## src/rtl/display_scan_controller.sv

```systemverilog
// Scans the shared 4-digit display. The source is arbitrated and its digits are
// snapshotted once per frame, so a frame never mixes two sources or two times.
module display_scan_controller #(
    parameter int SCAN_DIV  = 4,
    parameter int BLINK_DIV = 16
) (
    input  logic       clk,
    input  logic       rst,
    input  logic       normal_mode_en,
    input  logic       setting_mode_en,
    input  logic       alarm_mode_en,
    input  logic       stopwatch_mode_en,
    input  logic [1:0] tens_hours,
    input  logic [3:0] units_hours,
    input  logic [2:0] tens_minutes,
    input  logic [3:0] units_minutes,
    input  logic       alarm_sound,
    input  logic [5:0] sw_min,
    input  logic [5:0] sw_sec,
    output logic [3:0] digit_sel,
    output logic [3:0] digit_bcd,
    output logic       colon,
    output logic [1:0] source
);

    localparam int PW = (SCAN_DIV > 1) ? $clog2(SCAN_DIV) : 1;
    localparam int FW = (BLINK_DIV > 1) ? $clog2(BLINK_DIV) : 1;
    localparam logic [PW-1:0] PS_LAST = PW'(SCAN_DIV - 1);
    localparam logic [FW-1:0] FR_LAST = FW'(BLINK_DIV - 1);

    localparam logic [1:0] SRC_NORMAL = 2'b00;
    localparam logic [1:0] SRC_SET    = 2'b01;
    localparam logic [1:0] SRC_ALARM  = 2'b10;
    localparam logic [1:0] SRC_SW     = 2'b11;

    logic [PW-1:0]    presc;
    logic [1:0]       idx, idx_nxt;
    logic [FW-1:0]    frame_cnt;
    logic             blink, blink_nxt, blink_use;
    logic             alarm_cap, alarm_use;
    logic [1:0]       src, src_sel, src_use;
    logic [3:0][3:0]  snap, snap_new, snap_use, clk_dig, sw_dig;
    logic             tc, fs, blank;

    // Binary 0-63 to two BCD digits; 60-63 saturate to 59.
    function automatic logic [7:0] bin2bcd(input logic [5:0] v);
        logic [5:0] s, t, u;
        s = (v > 6'd59) ? 6'd59 : v;
        t = s / 6'd10;
        u = s % 6'd10;
        return {t[3:0], u[3:0]};
    endfunction

    always_comb begin
        tc      = (presc == PS_LAST);
        fs      = tc && (idx == 2'd3);
        idx_nxt = idx + 2'd1;

        src_sel = src;
        if (stopwatch_mode_en)    src_sel = SRC_SW;
        else if (setting_mode_en) src_sel = SRC_SET;
        else if (alarm_mode_en)   src_sel = SRC_ALARM;
        else if (normal_mode_en)  src_sel = SRC_NORMAL;

        clk_dig[0] = {2'b00, tens_hours};
        clk_dig[1] = units_hours;
        clk_dig[2] = {1'b0, tens_minutes};
        clk_dig[3] = units_minutes;
        {sw_dig[0], sw_dig[1]} = bin2bcd(sw_min);
        {sw_dig[2], sw_dig[3]} = bin2bcd(sw_sec);
        snap_new  = (src_sel == SRC_SW) ? sw_dig : clk_dig;
        blink_nxt = (frame_cnt == FR_LAST) ? ~blink : blink;

        // Outputs on a frame-start edge must reflect the state being captured.
        src_use   = fs ? src_sel     : src;
        snap_use  = fs ? snap_new    : snap;
        blink_use = fs ? blink_nxt   : blink;
        alarm_use = fs ? alarm_sound : alarm_cap;
        blank     = blink_use && ((src_use == SRC_SET) || (src_use == SRC_ALARM) ||
                                  ((src_use == SRC_NORMAL) && alarm_use));
    end

    always_ff @(posedge clk or negedge rst) begin
        if (!rst) begin
            presc     <= PS_LAST;
            idx       <= 2'd3;
            frame_cnt <= '0;
            blink     <= 1'b0;
            alarm_cap <= 1'b0;
            src       <= SRC_NORMAL;
            snap      <= '0;
            digit_sel <= 4'b0000;
            digit_bcd <= 4'd0;
            colon     <= 1'b0;
        end else begin
            presc <= tc ? '0 : presc + PW'(1);
            if (fs) begin
                src       <= src_sel;
                snap      <= snap_new;
                alarm_cap <= alarm_sound;
                frame_cnt <= (frame_cnt == FR_LAST) ? '0 : frame_cnt + FW'(1);
                blink     <= blink_nxt;
            end
            if (tc) begin
                idx       <= idx_nxt;
                digit_sel <= blank ? 4'b0000 : (4'b1000 >> idx_nxt);
                digit_bcd <= snap_use[idx_nxt];
                colon     <= blank ? 1'b0 : ((src_use == SRC_NORMAL) ? ~blink_use : 1'b1);
            end
        end
    end

    assign source = src;

endmodule

```

## config.mk

```make
export PLATFORM = ihp-sg13g2
export DESIGN_NAME = display_scan_controller
export DESIGN_NICKNAME = d
export VERILOG_FILES = /design/src/rtl/display_scan_controller.sv
export SDC_FILE = /design/constraint.sdc
export NUM_CORES = 1
export LEC_CHECK = 0
export BUFFER_PORTS_ARGS = -buffer_cell sg13g2_buf_2
export CORE_ASPECT_RATIO = 0.6
export CORE_MARGIN = 20
export CORE_UTILIZATION = 30
export DETAILED_ROUTE_END_ITERATION = 8
export GPL_TIMING_DRIVEN = 0
export PLACE_DENSITY = 0.59
export SYNTH_ARGS = -nofsm -noshare
export SYNTH_HDL_FRONTEND = slang
export SYNTH_SLANG_ARGS = --single-unit
```

## constraint.sdc

```tcl
create_clock -name clk -period 1.2 [get_ports clk]
set_input_delay 0.24 -clock clk [delete_from_list [all_inputs] [get_ports clk]]
set_output_delay 0.24 -clock clk [all_outputs]
set_load 0.02 [all_outputs]
```

# == After elaboration in Yosys (flattened, before gate mapping) ==
# Index checks and enable logic that the tools add are counted.
# word_totals
reg_bits,37
word_cells,57
# op_classes
n_addsub,3
div_mod_pow,4
order_cmp,3
eq_ne,6
n_shift,1
muxes,19
n_bitwise,2
n_reduce_logical,6
# ops
op,count
$mux 16,2
$div 6x4->6 const B,2
$gt 6x6->1 const B,2
$mod 6x4->6 const B,2
$mux 2,6
$mux 4,3
$mux 6,2
$bmux 4 s2,1
$eq 2x2->1 const B,4
$mux 1,5
$add 2x1->2 const B,2
$add 4x1->4 const B,1
$eq 4x4->1 const B,1
$shr 4x2->4 const A,1
$logic_and 1x1->1,3
$lt 2x3->1 const B,1
$eq 2x1->1 const B,1
$logic_not 2->1,1
$logic_or 1x1->1,2
$not 1->1,2

# == Logic depth before layout (Yosys ltp) ==
# Gate-level depths: netlist of the first run.
# depth
ltp_word,10
ltp_mapped,8
ltp_nobuf,6

# == Worst setup path before layout of the first run ==
# Ideal clock, no wire load.
# synth_path
kind,register -> register
startpoint,reg idx[1]
endpoint,reg digit_sel[0]
setup_ps,119
arrival_ps,1071
required_time_ps,1081
slack_ps,10
path_stages_with_launch,8
n_path_buf,1
cell_sequence,dfrbpq_1 -> or4_1 -> buf_2 -> nor3_1 -> xnor2_1 -> a21oi_1 -> o21ai_1 -> a21o_1
# synth_between
elab_chain_len,8
elab_cells_between_ends,15
cone_classes,1 x add/sub; 3 x eq/ne; 1 x shift; 4 x mux; 6 x reduce/logical
# synth_rtl
item,line,rtl
from (decl),37,"logic [1:0] idx, idx_nxt;"
from (signal assigned),105,idx <= idx_nxt;
$eq 2x2->1,56,fs = tc && (idx == 2'd3);
$logic_and 1x1->1,56,
$mux 2,--,
"$eq 2x1->1, or another cell as far along",79,blank = blink_use && ((src_use == SRC_SET) || (src_use == SRC_ALARM) ||
$logic_or 1x1->1 / $logic_and 1x1->1 (equally long branches),"79, 80",
$logic_or 1x1->1,79,
$logic_and 1x1->1,79,
$mux 4 *,106,digit_sel <= blank ? 4'b0000 : (4'b1000 >> idx_nxt);
to (signal assigned),106,
to (decl),20,"output logic [3:0] digit_sel,"
# Every way passes the cells marked *; elsewhere a longest branch is shown, timed or not.
# A chain may end at the register's enable or synchronous reset.

# == Final worst setup path of the first run ==
# layout_path
startpoint,reg presc[1]
endpoint,reg digit_sel[1]
# layout_between
elab_chain_len,8
elab_cells_between_ends,13
cone_classes,3 x eq/ne; 4 x mux; 6 x reduce/logical
# layout_rtl
item,line,rtl
from (decl),36,logic [PW-1:0] presc;
from (signal assigned),96,presc <= tc ? '0 : presc + PW'(1);
$eq 2x2->1 *,55,tc = (presc == PS_LAST);
$logic_and 1x1->1 *,56,
$mux 2 *,--,
named net src_use[1],41,"logic [1:0] src, src_sel, src_use;"
"$eq 2x1->1, or another cell as far along",79,
$logic_or 1x1->1 / $logic_and 1x1->1 (equally long branches),"79, 80",
$logic_or 1x1->1 *,79,
$logic_and 1x1->1 *,79,
$mux 4 *,106,
# Mark *: on every way through the listed nets, which the timed path passes. The rest lies on a longest branch.

==> results.cfg, run 1 <==
[placement]
numPortBuffers = 41
dp_hpwl_mm = 7.00
gp_congestion = 0.508

[grt]
grt_first_pass_wirelength_mm = 13.8
antenna_found_initial = 0
overflow = 0
grt.total_usage = 0.0524
grt_pass1_vias = 2211
grt_start_max_net_pins = 9

[sta]
finalMaxSlewViolations = 0
drv_fanout = 0
setup-tns-final_ns = -0.433
skew_ns = 0.00268
relSlewSlack = 0.904
period_needed_ns = 1.31
setup_viol = 5
rsz0062_at_grt = yes
finalCritPeriodShare = 1.09
hold_violations = 0
fmax_mhz = 762
worst_slew_pin_slew_ns = 0.242
fin_ws_ns = -0.112

[clock_network]
clock_latency_ns = 0.17
clk_pin_slew_worst_paths_ns = 0.03
numCtsBuffers = 9
cts.sinks = 33
hold_buffers = 0
h-tree-depth = 3
cts_tree = built
cts.path.max_buffers = 2
cts_root_buf = buf_8

[yosys]
syn_avg_cell_area_um2 = 14.8
synth_common_cells = dfrbpq_1 (33), o21ai_1 (33), nor2_1 (25), nand2_1 (23), a21oi_1 (19)
ys_ff_latch = 33
syn_inst = 258
synthesis.nets = 290
muxShareOfSynthArea = 0.0671
synth_area_leader_cell = dfrbpq_1
netlist_area_um2 = 3810
synthSimpleGateAreaFrac = 0.239
seq_area_frac_synth = 0.424
synth_top_cell_area_share = 0.424
synth_comb_area_leader = simple AND/OR/NAND/NOR gates
ys_warn_count = 1
ys_top_cells_by_area = dfrbpq_1 (42%), o21ai_1 (7.9%), mux2_1 (5.7%), nor2_1 (4.8%), a21oi_1 (4.5%)
synth_xor_area_frac = 0.0343
synth_cell_types = 28
synth_compound_gate_area_share = 0.183
synthFlopType = dfrbpq_1

[power]
vdd_drop_max_mv = 4.33
power.density_nw_per_um2 = 552
p_leak_nw = 468

[cells_and_area]
n_antenna_cell = 0
multi_input_area_um2 = 2060
num-fill-cells = 785
areaGrowthSynthToFinish_pct = 29.1
ff_latch_area_um2 = 1630
fin_nets = 389
drive_gt1_frac = 0.232
final_util = 0.408

[critical_path]
path_buf_inv = 3
cp-start-kind = register
path_delay_family = simple AND/OR/NAND/NOR gates
worstPathCellList = or4_1, buf_2, buf_8, nand2_2, nand3_1, or2_1, o21ai_1, buf_2, a21o_1
cp_max_fo = 4
arrival_ns = 1.36
slowest_stage = or4_1
crit_top_cell = buf_2
rrSetupSlack_ns = -0.11
slowest_delay_ns = 0.23
critPathKind = register to register
cp.required_ns = 1.25
cp-end-kind = register

[run_status]
violations = setup timing
status = finished, violations left

[routing]
antenna_left = 0
drt_wl_total_mm = 8.88
routed_via_density = 5.88
drc = 0
vias = 2127
drtIter0Drc = 102
wl_per_cell_um = 24.5
firstDrtPassIters = 4

[die]
die_y_um = 127
placement_rows = 22
ios = 43
start_util = 0.316
die_x_um = 186
design.die.area_um2 = 23600
tap_cells = 0
core_area_um2 = 12100

[hold_path]
hp-class = register to register

[job]
drv_cap = 0
-- where the power goes --
part | switching [mW] | total (mW) | internal (mW)
Combinational | 0.165 | 0.310 | 0.144
Clock | 0.324 | 0.891 | 0.567
Sequential | 0.0180 | 1.52 | 1.50
Total | 0.507 | 2.72 | 2.21
-- layer usage --
metal / vias to the layer above / wire (µm) / global-route usage
Metal3: 40 / 4690 / 0.102
Metal1: 1134 / - / -
Metal2: 953 / 4010 / 0.108
Metal5: - / 0 / 0
Metal4: 0 / 184 / 0
-- final timing paths --
check | end | depth (start not counted) | startpoint
worst max-delay path | digit_sel[1] | 9 | presc[1]
worst min-delay path | snap[11] | 1 | snap[11]
worst max register to register | digit_sel[1] | 9 | presc[1]
min in group asynchronous | idx[0] | 2 | rst
worst min register to register | snap[11] | 1 | snap[11]
max in group asynchronous | digit_bcd[2] | 4 | rst
-- state kept, by name, summed over array words and instances, names as in the netlist --
register and count:
alarm_cap 1, blink 1, colon 1, digit_bcd 4, digit_sel 4, frame_cnt 4, idx 2, presc 2
snap 12, source 2
-- cell usage in the layout, fill, tap and decap left out, types with 4 or more instances in the layout --
| cell type | Yosys | routed |
|---|---|---|
| buf_2 | 2 | 52 |
| buf_1 | 14 | 47 |
| o21ai_1 | 33 | 33 |
| dfrbpq_1 | 33 | 28 |
| nor2_1 | 25 | 23 |
| nand2_1 | 23 | 22 |
| inv_1 | 12 | 19 |
| a21oi_1 | 19 | 16 |
| buf_8 | 0 | 12 |
| mux2_1 | 12 | 11 |
| nor2b_1 | 13 | 11 |
| nor3_1 | 8 | 8 |
| xnor2_1 | 8 | 8 |
| a22oi_1 | 7 | 7 |
| nand3_1 | 7 | 7 |
| a221oi_1 | 6 | 6 |
| or2_1 | 5 | 5 |
| nand3b_1 | 5 | 5 |
| a21o_1 | 5 | 5 |
| dfrbpq_2 | 0 | 5 |
| nand2b_1 | 4 | 4 |
-- cell families after synthesis --
kind of cell	count (synthesis)
flip-flops	33
buffers and inverters	29
multiplexers	13
AO/OA/AOI/OAI	70
AND/OR/NAND/NOR	104
XOR/XNOR	9
-- layout make-up --
class	instances	area share
multi-input combinational	196	0.417
sequential	33	0.330
timing repair buffer	90	0.165
buffer	15	0.0236
inverter	12	0.0133
clock buffer	9	0.0431
clock inverter	7	0.00774
-- timing repair --
action,in CTS,in global routing
gates resized for setup,18,22
setup buffers,8,21
pin swaps,7,15
endpoints found under the setup margin,14,21
-- per-stage QoR --
stage          instance area [µm²]  power (mW)  std cells  worst slack [ns]  hold WS, ns
4_1_cts                       4730        2.71        343            -0.193        0.275
3_5_place_dp                  4330        1.80        319            -0.373        0.266
3_3_place_gp                  4190        1.79        299            -0.301        0.264
6_report                      4920        2.72        362            -0.112        0.275
2_1_floorplan                 3810        1.68        258           0.00974        0.254
5_1_grt                       4920        2.82        362            -0.218        0.289
-- worst reg2reg max path, stage delays in order (launching register included) --
cell	delay, ns
dfrbpq_2	0.19
or4_1	0.23
buf_2	0.10
buf_8	0.08
nand2_2	0.03
nand3_1	0.12
or2_1	0.15
o21ai_1	0.09
buf_2	0.11
a21o_1	0.10
Power figures use the tool's default switching activity.
==> inputs of run 2 (changes only) <==
GPL_TIMING_DRIVEN = not set   (was 0)
==> results.cfg, run 2 (same netlist as run 1, synthesis figures left out) <==
[clock_network]
h-tree-depth = 3
cts.sinks = 33
numCtsBuffers = 9
cts.path.max_buffers = 2
clk_pin_slew_worst_paths_ns = 0.03
cts_tree = built
clock_latency_ns = 0.17
cts_root_buf = buf_8

[routing]
antenna_left = 0
firstDrtPassIters = 4
drt_wl_total_mm = 8.42
drtIter0Drc = 65
drc = 0
vias = 2093
routed_via_density = 5.86
wl_per_cell_um = 23.6

[die]
start_util = 0.316
ios = 43
design.die.area_um2 = 23600
die_x_um = 186
core_area_um2 = 12100
placement_rows = 22
tap_cells = 0
die_y_um = 127

[cells_and_area]
areaGrowthSynthToFinish_pct = 27.4
n_antenna_cell = 0
drive_gt1_frac = 0.207
regMostFlops = snap
num-fill-cells = 782
largest_register_ff_count = 12
final_common_cell = buf_2
mostFrequentLayoutCells = buf_2 (50), buf_1 (44), o21ai_1 (33), dfrbpq_1 (28), nor2_1 (25)
instances_no_fill = 357
fin_nets = 384

[sta]
finalCritPeriodShare = 1.05
fin_ws_ns = -0.0637
hold_violations = 0
setup_viol = 4
finalMaxSlewViolations = 0
worst_slew_pin_slew_ns = 0.218
setup-tns-final_ns = -0.230
period_needed_ns = 1.26
relSlewSlack = 0.913
drv_fanout = 0
skew_ns = 0.00189
fmax_mhz = 791
rsz0062_at_grt = yes

[placement]
numPortBuffers = 42
place_inst = 332
gp_congestion = 0.510
dp_hpwl_mm = 6.84
dp_worst_setup_slack_ns = -0.0871

[critical_path]
cp.required_ns = 1.25
cp-start-kind = register
critPathKind = register to register
slowest_stage = dfrbpq_2
cp-end-kind = register
arrival_ns = 1.31
slowest_delay_ns = 0.19
worstPathCellList = buf_1, nor4_2, buf_2, a22oi_1, nand3_1, or2_1, o21ai_1, a21o_1
cp_max_fo = 4

[power]
p_leak_nw = 475
power.density_nw_per_um2 = 557
p_sw_frac = 0.184
cell_internal_pwr_mw = 2.21
p_clk_frac = 0.329
vdd_drop_max_mv = 3.51
seqPwrFrac = 0.562
p_sw_mw = 0.498
comb_power_share = 0.109

[grt]
overflow = 0
grt.total_usage = 0.0511
grt_first_pass_wirelength_mm = 13.6
grt_start_max_net_pins = 9
grt_pass1_vias = 2265
antenna_found_initial = 0

[job]
drv_cap = 0

[run_status]
status = finished, violations left
violations = setup timing

[hold_path]
hp-class = register to register
==> run 2: power by group through the flow <==
stage	clock (mW)	sequential (mW)	combinational, mW
finish	0.890	1.52	0.295
global route	0.944	1.52	0.335
CTS	0.902	1.52	0.290
detailed placement	0	1.53	0.288
global placement	0	1.53	0.286
floorplan	0	1.53	0.153
==> run 2: final cells by class <==
class                           instances  area [µm²]  share of cell area
Clock buffer                            9         212              0.0437
Clock inverter                          7        38.1             0.00784
Inverter                               12        65.3              0.0134
Multi-Input combinational cell        196        2010               0.414
Sequential cell                        33        1630               0.335
Timing Repair Buffer                  100         905               0.186
==> run 2: repair_timing <==
action                                 in CTS  in global routing
setup endpoints to repair                   4                  9
pin swaps                                  10                  9
hold buffers                                0                  0
gates resized for setup                     4                 10
setup buffers                               5                  5
endpoints found under the hold margin       0                  0
==> run 2: final timing paths <==
check / startpoint / to / slack [ns] / cells past startpoint
max in group asynchronous: rst / blink / 0.59 / 2
min: presc[0] / presc[0] / 0.27 / 1
min reg2reg: presc[0] / presc[0] / 0.27 / 1
max reg2reg: idx[0] / digit_sel[1] / -0.06 / 8
max: idx[0] / digit_sel[1] / -0.06 / 8
min in group asynchronous: rst / frame_cnt[0] / 0.32 / 1
==> run 2: stage by stage <==
stage	util	hold slack [ns]	area (µm²)	power [mW]
floorplan	-	0.254	3810	1.68
global placement	0.370	0.265	4470	1.81
detailed placement	0.370	0.268	4470	1.82
CTS	0.395	0.277	4760	2.71
global route	0.403	0.281	4860	2.80
finish	0.403	0.272	4860	2.71
==> run 2: per-layer routing <==
| layer | share of wire | wire [µm] | GRT usage |
|---|---|---|---|
| Metal5 | 0 | 0 | 0 |
| Metal4 | 0.0059 | 50 | 0 |
| Metal3 | 0.55 | 4620 | 0.103 |
| Metal2 | 0.45 | 3750 | 0.100 |
==> run 2: worst max-delay path: cells and delay by family (launching register included) <==
family | cells | cell delay, ns
AO/OA/AOI/OAI | 3 | 0.40
buffers and inverters | 2 | 0.19
flip-flops | 1 | 0.19
AND/OR/NAND/NOR | 3 | 0.36
==> inputs of run 3 (changes only) <==
CORE_UTILIZATION = 50   (was 30)
CTS_BUF_LIST = sg13g2_buf_8   (was not set)
PLACE_DENSITY = 0.86   (was 0.59)
==> results.cfg, run 3 (same netlist as run 1, synthesis figures left out) <==
[sta]
relSlewSlack = 0.905
worst_slew_pin_slew_ns = 0.239
finalMaxSlewViolations = 0
rsz0062_at_grt = yes
skew_ns = 0.00241
drv_fanout = 0
finalCritPeriodShare = 1.06
period_needed_ns = 1.27
setup_viol = 5
fmax_mhz = 786
hold_violations = 0
fin_ws_ns = -0.0728

[critical_path]
path_buf_inv = 2
worstPathCellList = or4_1, buf_4, o21ai_1, nand2_2, or2_1, buf_1, o21ai_1, a21o_1
critPathKind = register to register
arrival_ns = 1.32
slowest_delay_ns = 0.24
path_delay_family = simple AND/OR/NAND/NOR gates
rrSetupSlack_ns = -0.07
slowest_stage = or4_1
cp.required_ns = 1.25
cp-start-kind = register
crit_top_cell = o21ai_1
cp-end-kind = register
cp_max_fo = 4

[grt]
grt.busiest_layer = Metal2
grt_first_pass_wirelength_mm = 13.9
antenna_found_initial = 0
use_metal2 = 0.186
gr-usage-metal4 = 0
grt.total_usage = 0.0752
grt_pass1_vias = 2234
overflow = 0
use_metal3 = 0.124
grt_start_max_net_pins = 9

[cells_and_area]
fin_nets = 379
drive_gt1_frac = 0.193
areaGrowthSynthToFinish_pct = 24.9
regMostFlops = snap
largest_register_ff_count = 12
final_common_cell = buf_2
instances_no_fill = 352
n_antenna_cell = 0
mostFrequentLayoutCells = buf_2 (48), buf_1 (44), o21ai_1 (33), dfrbpq_1 (30), nor2_1 (25)
fin_area_um2 = 4760

[power]
vdd_drop_max_mv = 11.9
p_leak_nw = 185
power.density_nw_per_um2 = 569
power_mw = 2.71

[die]
core_area_um2 = 7220
die_x_um = 153
design.die.area_um2 = 16400
placement_rows = 17
die_y_um = 108
tap_cells = 0
start_util = 0.528
ios = 43

[placement]
gp_congestion = 0.519
dp_hpwl_mm = 6.60
placed_area_um2 = 4420
place_inst = 329
numPortBuffers = 42

[job]
drv_cap = 0

[routing]
routed_via_density = 6.13
drt_wl_total_mm = 8.56
firstDrtPassIters = 4
drtIter0Drc = 125
antenna_left = 0
wl_per_cell_um = 24.3
vias = 2159
drc = 0

[clock_network]
clock_latency_ns = 0.17
cts.sinks = 33
numCtsBuffers = 9
cts_tree = built
cts.path.max_buffers = 2
cts_root_buf = buf_8
hold_buffers = 0
h-tree-depth = 3
clk_pin_slew_worst_paths_ns = 0.03

[run_status]
violations = setup timing
status = finished, violations left

[hold_path]
hp-class = register to register
run 3: final timing paths:
check                              from      endpoint  cells past startpoint
setup reg to reg               presc[0]  digit_sel[3]                      8
max in group asynchronous           rst      snap[11]                      2
min in group asynchronous           rst         blink                      1
hold reg to reg            frame_cnt[3]  frame_cnt[3]                      1
hold / removal             frame_cnt[3]  frame_cnt[3]                      1
setup / recovery               presc[0]  digit_sel[3]                      8
run 3: layout make-up:
cell class	count	area [µm²]
fill	359	2450
multi-input combinational	196	2020
sequential	33	1620
timing repair buffer	95	807
clock buffer	9	212
inverter	12	65.3
clock inverter	7	38.1
run 3: report_power, final:
part           total [mW]  internal, mW  switching (mW)
clock               0.895         0.567           0.328
combinational       0.291         0.132           0.159
sequential           1.52          1.50          0.0220
total                2.71          2.20           0.509
run 3: timing repair:
| item | CTS | global route |
|---|---|---|
| hold endpoints to repair | 0 | 0 |
| gates cloned | 0 | 0 |
| gates resized for setup | 8 | 2 |
| setup buffers | 7 | 0 |
| endpoints found under the setup margin | 5 | 5 |
| pin swaps | 8 | 5 |
run 3: per-stage QoR:
stage	setup TNS, ns	hold slack, ns	setup slack, ns	utilization
2_1_floorplan	0	0.254	0.00974	-
3_3_place_gp	-0.133	0.271	-0.0443	0.613
3_5_place_dp	-0.234	0.279	-0.0779	0.613
4_1_cts	-0.0457	0.267	-0.0233	0.659
5_1_grt	-0.649	0.288	-0.149	0.660
6_report	-0.297	0.281	-0.0728	0.660
run 3: per-layer routing:
metal | share of wire | routed length [µm] | up-vias
Metal5 | 0 | 0 | -
Metal4 | 0.041 | 348 | 0
Metal3 | 0.46 | 3910 | 77
Metal2 | 0.50 | 4300 | 971
Metal1 | - | - | 1111
